## config.mk

```make
export PLATFORM = asap7
export DESIGN_NAME = aes_round_ctrl
export DESIGN_NICKNAME = d
export VERILOG_FILES = /design/src/rtl/aes_pkg.sv /design/src/rtl/aes_round_ctrl.sv
export SDC_FILE = /design/constraint.sdc
export NUM_CORES = 1
export LEC_CHECK = 0
export BUFFER_PORTS_ARGS = -buffer_cell BUFx2_ASAP7_75t_R
export CORE_AREA = 1 1 25.6 25.8
export CORNER = TC
export CTS_CLUSTER_DIAMETER = 25
export DETAILED_ROUTE_END_ITERATION = 10
export DIE_AREA = 0 0 26.6 26.8
export PLACE_DENSITY = 0.59
export SLEW_MARGIN = 20
export SYNTH_ARGS = -nofsm -noshare
export SYNTH_HDL_FRONTEND = slang
export SYNTH_SLANG_ARGS = --single-unit
```

## constraint.sdc

```tcl
# times in ps, capacitances in fF
create_clock -name clk -period 1020 [get_ports clk]
set_clock_uncertainty 5 [all_clocks]
set_input_delay 102 -clock clk [delete_from_list [all_inputs] [get_ports clk]]
set_output_delay 102 -clock clk [all_outputs]
set_load 2 [all_outputs]
```

## src/rtl/aes_pkg.sv

```systemverilog
// rtl/aes_pkg.sv - shared AES-128 constants and text/state byte-order helpers
package aes_pkg;

    localparam int AES128_NR = 10;

    localparam logic [1:0] MODE_ARK   = 2'd0;
    localparam logic [1:0] MODE_ROUND = 2'd1;
    localparam logic [1:0] MODE_FINAL = 2'd2;

    typedef enum logic {
        ST_IDLE,
        ST_FETCH
    } ctrl_state_e;

    // Transpose of the 4x4 byte matrix: state byte 4i+j takes text byte 4j+i.
    function automatic logic [127:0] text_to_state(input logic [127:0] t);
        logic [127:0] s;
        s = '0;
        for (int i = 0; i < 4; i++) begin
            for (int j = 0; j < 4; j++) begin
                s[8*(15-(4*i+j)) +: 8] = t[8*(15-(4*j+i)) +: 8];
            end
        end
        return s;
    endfunction

    // The transpose is its own inverse.
    function automatic logic [127:0] state_to_text(input logic [127:0] s);
        return text_to_state(s);
    endfunction

endpackage

```

## src/rtl/aes_round_ctrl.sv

```systemverilog
// rtl/aes_round_ctrl.sv - iterative AES-128 sequencer: state register, round counter, key fetch
module aes_round_ctrl
    import aes_pkg::*;
#(
    parameter int NR    = AES128_NR,
    parameter int IDX_W = 4
) (
    input  logic             clk,
    input  logic             rst,
    input  logic             start,
    input  logic [127:0]     plaintext,
    output logic             busy,
    output logic             done,
    output logic [127:0]     ciphertext,
    output logic             rk_req,
    output logic [IDX_W-1:0] rk_index,
    input  logic             rk_ack,
    input  logic [127:0]     rk_data,
    output logic [127:0]     dp_state,
    output logic [127:0]     dp_key,
    output logic [1:0]       dp_mode,
    input  logic [127:0]     dp_result
);

    localparam logic [IDX_W-1:0] LAST_ROUND = IDX_W'(NR);

    ctrl_state_e      fsm;
    ctrl_state_e      fsm_next;
    logic [IDX_W-1:0] round;
    logic [127:0]     state_reg;
    logic             load;
    logic             advance;
    logic             finish;

    always_ff @(posedge clk or posedge rst) begin
        if (rst) begin
            fsm        <= ST_IDLE;
            round      <= '0;
            state_reg  <= '0;
            ciphertext <= '0;
            done       <= 1'b0;
        end else begin
            fsm  <= fsm_next;
            done <= finish;
            if (load) begin
                state_reg <= text_to_state(plaintext);
                round     <= '0;
            end else if (advance) begin
                state_reg <= dp_result;
                round     <= round + 1'b1;
            end
            if (finish) begin
                ciphertext <= state_to_text(dp_result);
            end
        end
    end

    // The last key returns the finished block straight to text order; state_reg is left as is.
    always_comb begin
        fsm_next = fsm;
        load     = 1'b0;
        advance  = 1'b0;
        finish   = 1'b0;
        dp_mode  = MODE_ARK;
        case (fsm)
            ST_IDLE: begin
                if (start) begin
                    load     = 1'b1;
                    fsm_next = ST_FETCH;
                end
            end
            ST_FETCH: begin
                if (round == '0) begin
                    dp_mode = MODE_ARK;
                end else if (round == LAST_ROUND) begin
                    dp_mode = MODE_FINAL;
                end else begin
                    dp_mode = MODE_ROUND;
                end
                if (rk_ack) begin
                    if (round == LAST_ROUND) begin
                        finish   = 1'b1;
                        fsm_next = ST_IDLE;
                    end else begin
                        advance = 1'b1;
                    end
                end
            end
            default: fsm_next = ST_IDLE;
        endcase
    end

    assign busy     = (fsm == ST_FETCH);
    assign rk_req   = busy;
    assign rk_index = round;
    assign dp_state = state_reg;
    assign dp_key   = rk_data;

endmodule

```

## asap7_excerpts/config.mk

```make
# Excerpt of asap7/config.mk
# A value set with ?= is a default, which the design's own settings replace.
export DONT_USE_CELLS          = *x1p*_ASAP7* *xp*_ASAP7*
export DONT_USE_CELLS          += SDF* ICG*
export PLACE_DENSITY ?= 0.60
export MIN_ROUTING_LAYER       ?= M2
export MIN_CLK_ROUTING_LAYER   ?= M4
export MAX_ROUTING_LAYER       ?= M7
```

## asap7_excerpts/tech.lef

```lef
# Excerpt of asap7/lef/asap7_tech_1x_201209.lef
LAYER M1
  TYPE ROUTING ;
  DIRECTION VERTICAL ;
  PITCH 0.036 ;
  WIDTH 0.018 ;
END M1
LAYER M2
  TYPE ROUTING ;
  DIRECTION HORIZONTAL ;
  WIDTH 0.018 ;
  PITCH 0.045 0.036 ;
END M2
LAYER M3
  TYPE ROUTING ;
  DIRECTION VERTICAL ;
  PITCH 0.036 ;
  WIDTH 0.018 ;
END M3
LAYER M4
  TYPE ROUTING ;
  DIRECTION HORIZONTAL ;
  PITCH 0.048 ;
  WIDTH 0.024 ;
END M4
LAYER M5
  TYPE ROUTING ;
  DIRECTION VERTICAL ;
  PITCH 0.048 ;
  WIDTH 0.024 ;
END M5
LAYER M6
  TYPE ROUTING ;
  DIRECTION HORIZONTAL ;
  PITCH 0.064 ;
  WIDTH 0.032 ;
END M6
LAYER M7
  TYPE ROUTING ;
  DIRECTION VERTICAL ;
  PITCH 0.064 ;
  WIDTH 0.032 ;
  TYPE ROUTING ;
  DIRECTION VERTICAL ;
END M7
# Excerpt of asap7/lef/asap7sc7p5t_28_R_1x_220121a.lef
SITE asap7sc7p5t
  CLASS CORE ;
  SIZE 0.054 BY 0.270 ;
END asap7sc7p5t
```

## asap7_excerpts/setRC.tcl

```tcl
# Excerpt of asap7/setRC.tcl
# Resistance in kohm and capacitance in fF, per um of wire. Final timing uses extracted values instead.
set_layer_rc -layer M2 -resistance 4.62311E-02 -capacitance 1.84542E-01
set_layer_rc -layer M3 -resistance 3.63251E-02 -capacitance 1.53955E-01
set_layer_rc -layer M4 -resistance 2.03083E-02 -capacitance 1.89434E-01
set_layer_rc -layer M5 -resistance 1.93005E-02 -capacitance 1.71593E-01
set_layer_rc -layer M6 -resistance 1.18619E-02 -capacitance 1.76146E-01
set_layer_rc -layer M7 -resistance 1.25311E-02 -capacitance 1.47030E-01
set_wire_rc -signal -resistance 3.23151E-02 -capacitance 1.73323E-01
set_wire_rc -clock -resistance 5.13971E-02 -capacitance 1.44549E-01
```

## asap7_excerpts/cells.lib

```liberty
/* Parts of the Liberty data used for synthesis and timing (excerpt, values as in the source).
   Cells: for some kinds of gate, the type with the most total area after synthesis of run 1. Some
   cells of the worst setup path after synthesis of run 1 are included. Delay tables are given for
   some arcs of that path. Units and nominal conditions, the same in each file, are given once.
   Everything else is left out. */
/* asap7/lib/NLDM/asap7sc7p5t_AO_RVT_TT_nldm_211120.lib.gz */
library (asap7sc7p5t_AO_RVT_TT_nldm_211120) {
  delay_model : table_lookup;
  capacitive_load_unit (1,ff);
  leakage_power_unit : "1pW";
  time_unit : "1ps";
  voltage_unit : "1V";
  nom_temperature : 25;
  nom_voltage : 0.7;
  operating_conditions (PVT_0P7V_25C) {
    process : 1;
    temperature : 25;
    voltage : 0.7;
  }
  cell (AO32x1_ASAP7_75t_R) {
    area : 0.11664;
    leakage_power () {
      value : 118.948;
    }
    pin (Y) {
      direction : output;
      function : "(A1 * A2 * A3) + (B1 * B2)";
    }
    pin (A1) {
      direction : input;
      capacitance : 0.502399;
      rise_capacitance : 0.498511;
      fall_capacitance : 0.502399;
    }
    pin (A2) {
      direction : input;
      capacitance : 0.416872;
      rise_capacitance : 0.416872;
      fall_capacitance : 0.413182;
    }
    pin (A3) {
      direction : input;
      capacitance : 0.465327;
      rise_capacitance : 0.465327;
      fall_capacitance : 0.461051;
    }
    pin (B1) {
      direction : input;
      capacitance : 0.443051;
      rise_capacitance : 0.443051;
      fall_capacitance : 0.443037;
    }
    pin (B2) {
      direction : input;
      capacitance : 0.401133;
      rise_capacitance : 0.401133;
      fall_capacitance : 0.395474;
    }
  }
}
/* asap7/lib/NLDM/asap7sc7p5t_INVBUF_RVT_TT_nldm_220122.lib.gz */
library (asap7sc7p5t_INVBUF_RVT_TT_nldm_211120) {
  lu_table_template (delay_template_7x7_x1) {
    variable_1 : input_net_transition;
    variable_2 : total_output_net_capacitance;
  }
  cell (BUFx2_ASAP7_75t_R) {
    area : 0.0729;
    leakage_power () {
      value : 136.426;
    }
    pin (Y) {
      direction : output;
      function : "A";
    }
    pin (A) {
      direction : input;
      capacitance : 0.534279;
      rise_capacitance : 0.534279;
      fall_capacitance : 0.53423;
    }
  }
  cell (BUFx3_ASAP7_75t_R) {
    area : 0.08748;
    pin (Y) {
      direction : output;
      function : "A";
      timing () {
        related_pin : "A";
        timing_sense : positive_unate;
        timing_type : combinational;
        cell_rise (delay_template_7x7_x1) {
          index_1 ("5, 10, 20, 40, 80, 160, 320");
          index_2 ("1.44, 2.88, 5.76, 11.52, 23.04, 46.08, 92.16");
          values ( \
            "15.3359, 17.743, 21.9643, 29.8402, 45.2127, 75.7325, 136.685", \
            "17.108, 19.5031, 23.7218, 31.6066, 46.9681, 77.5072, 138.462", \
            "20.3993, 22.7706, 26.961, 34.7612, 50.1283, 80.6707, 141.619", \
            "25.6271, 28.069, 32.3295, 40.228, 55.5787, 85.9752, 146.954", \
            "32.6833, 35.2581, 39.5581, 47.4627, 62.842, 93.3083, 154.336", \
            "41.9449, 44.8229, 49.3642, 57.2867, 72.6131, 103.187, 164.469", \
            "53.6869, 56.99, 62.0785, 70.2437, 85.4655, 115.86, 176.886" \
          );
        }
      }
    }
    pin (A) {
      direction : input;
      capacitance : 0.62959;
      rise_capacitance : 0.62959;
      fall_capacitance : 0.629566;
    }
  }
}
/* asap7/lib/NLDM/asap7sc7p5t_OA_RVT_TT_nldm_211120.lib.gz */
library (asap7sc7p5t_OA_RVT_TT_nldm_211120) {
  cell (OA21x2_ASAP7_75t_R) {
    area : 0.10206;
    leakage_power () {
      value : 177.822;
    }
    pin (Y) {
      direction : output;
      function : "(A1 * B) + (A2 * B)";
    }
    pin (A1) {
      direction : input;
      capacitance : 0.554684;
      rise_capacitance : 0.547145;
      fall_capacitance : 0.554684;
    }
    pin (A2) {
      direction : input;
      capacitance : 0.584891;
      rise_capacitance : 0.583924;
      fall_capacitance : 0.584891;
    }
    pin (B) {
      direction : input;
      capacitance : 0.572654;
      rise_capacitance : 0.572654;
      fall_capacitance : 0.565111;
    }
  }
}
/* asap7/lib/NLDM/asap7sc7p5t_SEQ_RVT_TT_nldm_220123.lib */
library (asap7sc7p5t_SEQ_RVT_TT_nldm_220123) {
  cell (DFFASRHQNx1_ASAP7_75t_R) {
    area : 0.37908;
    leakage_power () {
      value : 288.555;
    }
    pin (QN) {
      direction : output;
      function : "IQN";
    }
    pin (CLK) {
      direction : input;
      capacitance : 0.462899;
      rise_capacitance : 0.462899;
      fall_capacitance : 0.461096;
    }
    pin (D) {
      direction : input;
      capacitance : 0.561679;
      rise_capacitance : 0.561679;
      fall_capacitance : 0.558755;
    }
    pin (RESETN) {
      direction : input;
      capacitance : 0.73979;
      rise_capacitance : 0.73979;
      fall_capacitance : 0.737324;
    }
    pin (SETN) {
      direction : input;
      capacitance : 1.07945;
      rise_capacitance : 1.07724;
      fall_capacitance : 1.07945;
    }
    ff (IQN,IQNN) {
      clear : "!SETN";
      clocked_on : "CLK";
      next_state : "!D";
      preset : "!RESETN";
    }
  }
}
/* asap7/lib/NLDM/asap7sc7p5t_SIMPLE_RVT_TT_nldm_211120.lib.gz */
library (asap7sc7p5t_SIMPLE_RVT_TT_nldm_211120) {
  lu_table_template (delay_template_7x7_x1) {
    variable_1 : input_net_transition;
    variable_2 : total_output_net_capacitance;
  }
  cell (AND2x2_ASAP7_75t_R) {
    area : 0.08748;
    pin (Y) {
      direction : output;
      function : "(A * B)";
      timing () {
        related_pin : "B";
        timing_sense : positive_unate;
        timing_type : combinational;
        cell_rise (delay_template_7x7_x1) {
          index_1 ("5, 10, 20, 40, 80, 160, 320");
          index_2 ("1.44, 2.88, 5.76, 11.52, 23.04, 46.08, 92.16");
          values ( \
            "19.3874, 22.9997, 29.2926, 41.028, 63.9819, 109.645, 200.823", \
            "21.042, 24.6474, 30.9179, 42.684, 65.5665, 111.298, 202.421", \
            "24.0901, 27.6689, 33.958, 45.7099, 68.6626, 114.338, 205.529", \
            "29.1856, 32.8519, 39.2134, 50.9233, 73.883, 119.549, 210.757", \
            "35.9253, 39.6315, 46.0417, 57.8838, 80.9535, 126.654, 217.862", \
            "44.7857, 48.6958, 55.1477, 66.9493, 90.0904, 136.087, 227.247", \
            "55.5272, 59.9823, 66.7524, 78.5316, 101.355, 147.208, 238.648" \
          );
        }
      }
    }
    pin (A) {
      direction : input;
      capacitance : 0.483326;
      rise_capacitance : 0.483326;
      fall_capacitance : 0.470103;
    }
    pin (B) {
      direction : input;
      capacitance : 0.526322;
      rise_capacitance : 0.526025;
      fall_capacitance : 0.526322;
    }
  }
  cell (OR3x1_ASAP7_75t_R) {
    area : 0.08748;
    leakage_power () {
      value : 98.7865;
    }
    pin (Y) {
      direction : output;
      function : "(A) + (B) + (C)";
    }
    pin (A) {
      direction : input;
      capacitance : 0.591509;
      rise_capacitance : 0.591509;
      fall_capacitance : 0.589412;
    }
    pin (B) {
      direction : input;
      capacitance : 0.553062;
      rise_capacitance : 0.541743;
      fall_capacitance : 0.553062;
    }
    pin (C) {
      direction : input;
      capacitance : 0.553348;
      rise_capacitance : 0.540973;
      fall_capacitance : 0.553348;
    }
  }
}
```

Use of the excerpt's cells after synthesis of run 1
{ "synth_cells_by_type": {"columns": ["lib_cell", "count", "total_area_um2"], "rows": [
  ["DFFASRHQNx1", 262, 99.319],
  ["OA21x2", 232, 23.678],
  ["BUFx2", 217, 15.819],
  ["OR3x1", 152, 13.297],
  ["AO32x1", 104, 12.131],
  ["BUFx3", 38, 3.324],
  ["AND2x2", 5, 0.437],
  ["other types (18)", 467, 37.004],
  ["all cells", 1477, 205.009]
]} }

Worst setup path after synthesis of run 1, arc by arc
No wires, ideal clock.
{ "synth_launch": {"path_type": "register -> output", "launch_clk_at_ps": 0.0} }
{ "synth_arcs": {"columns": ["lib_cell", "arc", "edges", "input_slew_ps", "output_load_fF", "cell_delay_ps", "out_arrival_ps"], "rows": [
  ["DFFASRHQNx1", "CLK to QN", "rise to fall", 0.0, 2.73, 64.6, 64.6],
  ["INVx1", "A to Y", "fall to rise", 37.1, 3.00, 27.7, 92.2],
  ["AND4x1", "A to Y", "rise to rise", 34.1, 2.28, 42.1, 134.3],
  ["BUFx3", "A to Y", "rise to rise", 28.4, 5.51, 28.9, 163.2],
  ["BUFx3", "A to Y", "rise to rise", 20.6, 5.45, 26.7, 189.8],
  ["AND2x2", "B to Y", "rise to rise", 20.2, 2.00, 25.5, 215.4]
]} }
{ "synth_path_end": {"arrival_time_ps": 215.4, "required_ps": 913.0, "slack_ps": 697.6} }

==> impl_metrics.py, run 1 <==
metrics = {
    "place": {
        "gp_congestion": 0.567,
        "dp_hpwl_um": 4420,
        "dpl.cell_count": 2196,
        "portBuffers": 524,
    },
    "global_route": {
        "grt_pass1_wl_um": 9370,
        "grt.overflow.total": 0,
        "grt_max_degree": 236,
        "grt_usage_pct": 10.4,
        "grt_pass1_vias": 15238,
    },
    "floorplan": {
        "die_w_um": 26.6,
        "start_util_pct": 34.0,
        "rows": 91,
        "ios": 781,
        "die_area_um2": 713,
        "die_h_um": 26.8,
        "coreArea_um2": 604,
    },
    "cts": {
        "cts_setup_buffers": 0,
        "cts_tree": "done",
        "path_clk_slew_ps": 19,
        "clk_latency_ps": 88,
        "postCtsHoldBufs": 0,
        "post_cts_resized": 0,
        "cts_root_buf": "BUFx8",
        "cts_buffers": 17,
        "clk_path_buf_depth": 3,
        "cts.sinks": 262,
        "ctsHtreeMaxLevel": 1,
    },
    "logic_synthesis": {
        "yosysTopAreaCellShare_pct": 48.4,
        "synth_warnings": 1,
        "synth_top_area_cell": "DFFASRHQNx1",
        "avgSynthCellArea_um2": 0.139,
        "synth_seq_area_share_pct": 48.4,
        "synth-seq-cells": 262,
        "syn_inst": 1477,
        "synth_area_leaders": "DFFASRHQNx1, OA21x2, BUFx2, OA22x2, OR3x1",
        "synth_area_um2": 205,
        "ys_types": 25,
    },
    "run": {
        "cap_violations": 0,
    },
    "worst_setup_path": {
        "critPathKind": "reg2reg",
        "cp_num_cells": 7,
        "cp_common_cell": "BUFx24",
        "slowest_stage": "AND2x2",
        "critPathLaunchType": "register",
        "crit_buf_inv": 4,
        "worstPathCellList": "INVx3 -> OR4x1 -> BUFx10 -> BUFx24 -> BUFx24 -> AND2x2 -> OA211x2",
        "worst_setup_path_end_kind": "register",
        "r2r_cells": 7,
        "slowest_delay_ps": 81,
        "critPathArrivalTime_ps": 635,
        "worstPathRequired_ps": 1093,
        "crit_fanout": 95,
        "crit_family": "buffers and inverters",
    },
    "layout": {
        "final_cell_count_no_fill": 2232,
        "areaGrowthSynthToFinish_pct": 22.2,
        "antenna_cells": 0,
        "layout.nets": 2428,
        "drive_gt1_share_pct": 47.5,
    },
    "detailed_routing": {
        "wl_m3_um": 2840,
        "wl_m2_um": 2220,
        "wl_m4_um": 856,
        "drt-wirelength-per-cell_um": 2.90,
        "antenna_left": 0,
        "initialDrtViolationCount": 482,
        "vias": 17040,
        "drc": 0,
        "drt_pass1_iterations": 4,
        "routed_wl_um": 6470,
        "routed_via_density": 7.63,
        "dr.max_layer_used": "M6",
    },
    "timing": {
        "slew_headroom_pct": 22.9,
        "setup_violations": 0,
        "min_period_over_period_pct": 55.1,
        "rsz0062_at_grt": "false",
        "hold_violations": 0,
        "final.min_clock_period_ps": 562,
        "tightest_slew_ps": 247,
        "tns_ps": 0,
        "max_clock_freq_ghz": 1.78,
        "drv_slew": 0,
    },
    "outcome": {
        "outcome": "finished clean",
    },
    "hold_path": {
        "hold_path.class": "in2reg",
        "min_path_cells": 2,
    },
    "pwr": {
        "p_per_area_mw_per_mm2": 6160,
        "leakage_nw": 174,
        "ir_worst_vdd_mv": 1.64,
    },
}
## synth_stat cells (all sizes together)
library cell and instances:
BUF 264, INV 264, DFFASRHQN 262, OA21 232
OR3 152, OA22 105, AO32 104, NAND2 26
OA211 26, OR2 24, AND2 5, AO21 3
AND3 2, NOR2 2, OR4 2, XNOR2 2
AND4 1, TIEHI 1
## metal layers
layer  vias up  track usage, %
M2        9206            23.1
M5         100            4.67
M6           0            1.02
M4         519            4.15
M1        5743               -
M7           -               0
M3        1472            19.0
## power by group
part / internal, mW / switching, mW / total [mW]
sequential: 0.510 / 0.0485 / 0.558
combinational: 0.377 / 0.377 / 0.755
clock: 0.114 / 0.117 / 0.231
## final cells by class
| cell class | instances | area, µm² |
|---|---|---|
| clock buffer | 19 | 5.29 |
| multi-input combinational | 686 | 73.5 |
| clock inverter | 10 | 0.860 |
| sequential | 262 | 99.3 |
| tap | 182 | 5.31 |
| fill | 3058 | 353 |
| timing repair buffer | 547 | 43.1 |
| tie | 262 | 11.5 |
| inverter | 264 | 11.7 |
## registers in the layout, indices dropped and copies added, names as in the netlist
register and count:
dp_state 128, ciphertext 128, done 1, rk_index 4
busy 1
## path summary, 6_finish.rpt
check | start | end | slack (ps)
min reg2reg | ciphertext[23] | ciphertext[23] | 67
max reg2reg | rk_index[2] | dp_state[127] | 458
min in group asynchronous | rst | ciphertext[119] | 46
min | plaintext[102] | dp_state[30] | 30
max | rk_index[2] | dp_state[127] | 458
max in group asynchronous | rst | ciphertext[39] | 733
## cells by family after synthesis
logic type                share of synthesized area [%]
buffers and inverters                              15.7
AOI/OAI and AO/OA                                  26.5
DFF                                                48.4
and+or+nand+nor                                    9.15
xor gates and xnor gates                          0.156
other                                            0.0213
## stage by stage
stage	area [µm²]	power [mW]	setup slack, ps	hold WS [ps]	util, %
2_1_floorplan	216	1.09	190	73.1	-
3_3_place_gp	241	1.31	555	67.2	40.0
3_5_place_dp	241	1.31	547	66.7	40.0
4_1_cts	248	1.54	530	24.6	41.0
5_1_grt	251	1.60	480	23.7	41.5
6_report	251	1.54	458	29.6	41.5
## worst reg2reg max path: stages (launching register included)
cell and delay [ps]:
DFFASRHQNx1 79, INVx3 17, OR4x1 44, BUFx10 34
BUFx24 43, BUFx24 148, AND2x2 128, OA211x2 55
## placed cells by master (no fill, tap or decap)
cell type and n:
BUFx2 525, DFFASRHQNx1 262, TIEHIx1 262, INVx1 260, OA21x2 232, OR3x1 152
OA22x2 105, AO32x1 104, NAND2x1 26, OA211x2 26, OR2x2 24, BUFx16f 15
BUFx3 9, INVx3 6, BUFx24 6, AND2x2 5, INVx4 4, BUFx10 4
BUFx6f 4, AO21x1 3, BUFx8 3, OR4x1 2, NOR2x1 2, AND3x1 2
XNOR2x2 2, INVx5 2, AND4x1 1, INVx2 1, INVx6 1
No activity file was read; power rests on OpenSTA's default activity.
==> inputs of run 2 (changes only) <==
==> constraint.sdc (replaced) <==
# times in ps, capacitances in fF
create_clock -name clk -period 544 [get_ports clk]
set_clock_uncertainty 5 [all_clocks]
set_input_delay 54.4 -clock clk [delete_from_list [all_inputs] [get_ports clk]]
set_output_delay 54.4 -clock clk [all_outputs]
set_load 2 [all_outputs]
==> run 2 against run 1 <==
  * Utilization up 2.5 points
  * Design area up 5.9%
  * Non-clock buffer count up 209
  * Power up 90%
  * Critical path depth unchanged
  * Worst setup slack worse by 390 ps
  * Sequential share of layout area down 2.2 points
  * Via count up 5.3%
  * First-iteration DRC count up 11%
==> impl_metrics.py, run 2 (same netlist as run 1, synthesis figures left out) <==
metrics = {
    "outcome": {
        "outcome": "finished clean",
    },
    "worst_setup_path": {
        "critPathLaunchType": "register",
        "crit_family": "buffers and inverters",
        "worstPathCellList": "INVx1 -> AND4x1 -> BUFx6f -> BUFx16f -> BUFx24 -> AND2x2 -> BUFx2",
        "slowest_delay_ps": 74,
        "worst_setup_path_end_kind": "output pin",
        "crit_buf_inv": 5,
        "slowest_stage": "DFFASRHQNx1",
        "critPathKind": "reg2out",
        "worstPathRequired_ps": 485,
        "crit_fanout": 63,
        "critPathArrivalTime_ps": 417,
    },
    "cts": {
        "ctsHtreeMaxLevel": 1,
        "cts_setup_buffers": 0,
        "cts_buffers": 17,
        "cts_root_buf": "BUFx8",
        "clk_path_buf_depth": 3,
        "path_clk_slew_ps": 19,
        "cts_tree": "done",
        "clk_latency_ps": 87,
        "postCtsHoldBufs": 189,
        "post_cts_resized": 0,
        "cts.sinks": 262,
    },
    "timing": {
        "hold_violations": 0,
        "min_period_over_period_pct": 87.5,
        "rsz0062_at_grt": "false",
        "drv_slew": 0,
        "setup_violations": 0,
        "slew_headroom_pct": 27.1,
        "tns_ps": 0,
        "max_clock_freq_ghz": 2.10,
        "final.min_clock_period_ps": 476,
        "tightest_slew_ps": 233,
    },
    "place": {
        "dpl.cell_count": 2207,
        "gp_congestion": 0.574,
        "portBuffers": 524,
        "dp_hpwl_um": 4560,
    },
    "detailed_routing": {
        "routed_wl_um": 6580,
        "antenna_left": 0,
        "drt-wirelength-per-cell_um": 2.70,
        "vias": 17944,
        "drc": 0,
        "initialDrtViolationCount": 536,
        "drt_pass1_iterations": 4,
        "routed_via_density": 7.35,
    },
    "run": {
        "cap_violations": 0,
    },
    "global_route": {
        "grt_pass1_wl_um": 9560,
        "grt_pass1_vias": 16320,
        "grt_usage_pct": 10.5,
        "grt.overflow.total": 0,
        "grt_max_degree": 130,
    },
    "layout": {
        "final_cell_count_no_fill": 2441,
        "layout.nets": 2637,
        "antenna_cells": 0,
        "areaGrowthSynthToFinish_pct": 29.5,
        "final_common_cell": "BUFx2",
        "final_cell_mix": "BUFx2, DFFASRHQNx1, TIEHIx1",
        "drive_gt1_share_pct": 52.4,
    },
    "floorplan": {
        "ios": 781,
        "coreArea_um2": 604,
        "die_h_um": 26.8,
        "die_area_um2": 713,
        "die_w_um": 26.6,
        "rows": 91,
        "start_util_pct": 34.0,
    },
    "pwr": {
        "p_per_area_mw_per_mm2": 11000,
        "leakage_nw": 187,
        "ir_worst_vdd_mv": 2.97,
    },
    "hold_path": {
        "hold_path.class": "in2reg",
    },
}
[run 2: changes by cell type in the layout (fill, tap and decap cells not counted), sizes merged]
cell	change
BUF	+215
INV	-6
[run 2: power breakdown]
part	switching (mW)	internal, mW
logic	0.716	0.721
registers	0.0914	0.956
clock network	0.210	0.233
[run 2: cell type report]
cell class,instances,area (µm²)
fill,2976,338
sequential,262,99.3
multi-input combinational,686,73.5
timing repair buffer,756,57.7
inverter,264,11.7
tie,262,11.5
clock buffer,25,6.07
tap,182,5.31
clock inverter,4,0.321
[run 2: tightest hold or removal path: stages]
cell and delay [ps]:
BUFx2 15, BUFx2 18, OA22x2 22
[run 2: final timing paths]
kind / endpoint / cells past startpoint / slack, ps / startpoint
setup / recovery: dp_mode[1] / 7 / 68 / rk_index[1]
hold / removal: dp_state[101] / 3 / 4 / plaintext[29]
setup reg to reg: dp_state[73] / 7 / 163 / rk_index[1]
hold reg to reg: ciphertext[75] / 2 / 67 / ciphertext[75]
max in group asynchronous: dp_state[96] / 6 / 330 / rst
min in group asynchronous: ciphertext[119] / 4 / 8 / rst
[run 2: per-stage QoR]
step / setup WS, ps / total power, mW / instance area, µm² / hold slack [ps] / utilization, %
2_1_floorplan: 131 / 2.05 / 216 / 60.2 / -
3_3_place_gp: 180 / 2.46 / 243 / 67.3 / 40.2
3_5_place_dp: 177 / 2.47 / 243 / 66.9 / 40.2
4_1_cts: 98.1 / 2.93 / 263 / 0.0212 / 43.5
5_1_grt: 56.7 / 3.02 / 265 / 0.185 / 44.0
6_report: 67.8 / 2.93 / 265 / 4.45 / 44.0
[run 2: per-layer routing]
metal	global-route usage [%]	up-vias	wire, µm
M7	0	-	0
M6	0.623	0	36
M5	4.29	80	451
M4	4.01	514	877
M3	20.3	1530	3010
M2	22.9	9659	2210
M1	-	6161	-
==> inputs of run 3 (changes only) <==
--- a/config.mk
+++ b/config.mk
@@ -8,9 +8,11 @@
 export BUFFER_PORTS_ARGS = -buffer_cell BUFx2_ASAP7_75t_R
 export CORE_AREA = 1 1 25.6 25.8
 export CORNER = TC
+export CTS_BUF_LIST = BUFx8_ASAP7_75t_R BUFx16f_ASAP7_75t_R
 export CTS_CLUSTER_DIAMETER = 25
 export DETAILED_ROUTE_END_ITERATION = 10
 export DIE_AREA = 0 0 26.6 26.8
+export HOLD_SLACK_MARGIN = 12.0
 export PLACE_DENSITY = 0.59
 export SLEW_MARGIN = 20
 export SYNTH_ARGS = -nofsm -noshare
==> constraint.sdc (replaced) <==
# times in ps, capacitances in fF
create_clock -name clk -period 530 [get_ports clk]
set_clock_uncertainty 5 [all_clocks]
set_input_delay 53 -clock clk [delete_from_list [all_inputs] [get_ports clk]]
set_output_delay 53 -clock clk [all_outputs]
set_load 2 [all_outputs]
==> run 3 against run 2 <==
  * Sequential cell count is the same
  * Design area grew 6.4%
  * Hold slack gained 11 ps
  * Die area stayed put
  * Non-clock buffer count up 254
  * Critical endpoint unchanged
  * Critical path depth down 2
  * Clock-buffer cell count down 6
  * Via count up 6.9%
  * Highest routed layer unchanged
  * Sequential share of layout area shrank 2.3 points
==> impl_metrics.py, run 3 (same netlist as run 1, synthesis figures left out) <==
metrics = {
    "global_route": {
        "grt_max_degree": 130,
        "grt_pass1_wl_um": 10000,
        "grt_usage_pct": 11.0,
        "grt.overflow.total": 0,
        "grt_pass1_vias": 17792,
    },
    "timing": {
        "drv_slew": 0,
        "hold_violations": 0,
        "tns_ps": 0,
        "max_clock_freq_ghz": 2.32,
        "setup_slack_ps": 98.4,
        "setup_violations": 0,
        "slew_headroom_pct": 16.7,
        "rsz0062_at_grt": "false",
        "final.min_clock_period_ps": 432,
        "min_period_over_period_pct": 81.4,
        "tightest_slew_ps": 267,
    },
    "worst_setup_path": {
        "crit_fanout": 129,
        "worstPathRequired_ps": 472,
        "r2r_slack_ps": 126,
        "critPathLaunchType": "register",
        "worst_setup_path_end_kind": "output pin",
        "critPathArrivalTime_ps": 374,
        "critPathKind": "reg2out",
    },
    "detailed_routing": {
        "routed_wl_um": 6820,
        "antenna_left": 0,
        "routed_via_density": 7.12,
        "vias": 19183,
        "drc": 0,
        "initialDrtViolationCount": 614,
        "drt_pass1_iterations": 4,
        "drt-wirelength-per-cell_um": 2.53,
    },
    "cts": {
        "cts_buffers": 16,
        "path_clk_slew_ps": 17,
        "clk_latency_ps": 84,
        "cts.sinks": 262,
        "post_cts_resized": 0,
        "ctsHtreeMaxLevel": 1,
        "cts_root_buf": "BUFx8",
        "clk_path_buf_depth": 3,
        "cts_tree": "done",
    },
    "place": {
        "gp_congestion": 0.578,
        "dp_slack_ps": 149,
        "portBuffers": 524,
        "dpl.cell_count": 2212,
        "dp_hpwl_um": 4630,
    },
    "pwr": {
        "leakage_nw": 202,
        "p_per_area_mw_per_mm2": 11000,
        "ir_worst_vdd_mv": 3.12,
    },
    "outcome": {
        "outcome": "finished clean",
    },
    "floorplan": {
        "rows": 91,
        "die_area_um2": 713,
        "ios": 781,
        "die_h_um": 26.8,
        "die_w_um": 26.6,
        "start_util_pct": 34.0,
        "coreArea_um2": 604,
    },
    "layout": {
        "final_cell_count_no_fill": 2694,
        "fin_util_pct": 46.8,
        "fillers": 3096,
        "final_cell_mix": "BUFx2, INVx1, DFFASRHQNx1, TIEHIx1, OA21x2",
        "areaGrowthSynthToFinish_pct": 37.8,
        "drive_gt1_share_pct": 57.0,
        "layout.nets": 2890,
        "final_common_cell": "BUFx2",
        "antenna_cells": 0,
    },
    "run": {
        "cap_violations": 0,
    },
    "hold_path": {
        "hold_path.class": "in2async",
    },
}
run 3: routing by layer:
layer / track usage, % / routed length, µm / vias to the layer above
M1: - / - / 6667
M4: 3.82 / 931 / 525
M3: 22.1 / 3220 / 1705
M5: 4.07 / 429 / 82
M6: 0.623 / 36 / 0
M7: 0 / 0 / -
M2: 23.7 / 2200 / 10204
run 3: critical path, stage by stage, from the launching register on:
cell and delay (ps):
DFFASRHQNx1 73, INVx1 27, AND4x1 40, BUFx6f 64
AND2x2 47, BUFx2 23
run 3: layout make-up:
class / count / area [µm²] / area share (%)
inverter: 264 / 11.7 / 4.16
multi-input combinational: 686 / 73.5 / 26.0
sequential: 262 / 99.3 / 35.2
clock buffer: 19 / 5.37 / 1.90
clock inverter: 9 / 0.554 / 0.196
timing repair buffer: 1010 / 75.2 / 26.6
tap: 182 / 5.31 / 1.88
tie: 262 / 11.5 / 4.06
run 3: what timing repair did:
item | 4_1_cts | 5_1_grt
hold buffers | 448 | 5
setup buffers | 0 | 0
endpoints found under the hold margin | 332 | 5
endpoints found under the setup margin | 0 | 0
run 3: power by group:
group	switching, mW	internal [mW]
Combinational	0.772	0.825
Clock	0.213	0.218
Sequential	0.0938	0.981
Total	1.08	2.02
run 3: path summary, 6_finish.rpt:
check	startpoint	endpoint	cells past startpoint
max in group asynchronous	rst	ciphertext[108]	5
min reg2reg	ciphertext[57]	ciphertext[57]	2
min in group clk	plaintext[126]	dp_state[126]	3
min	rst	ciphertext[23]	4
max	rk_index[3]	dp_mode[1]	5
max reg2reg	busy	ciphertext[23]	5
run 3: per-stage QoR:
stage | hold slack, ps | total power [mW] | instance area [µm²]
global placement | 67.1 | 2.53 | 243
finish | 15.8 | 3.10 | 282
floorplan | 58.8 | 2.10 | 216
detailed placement | 66.8 | 2.54 | 243
global route | 12.1 | 3.20 | 282
CTS | 12.0 | 3.11 | 282
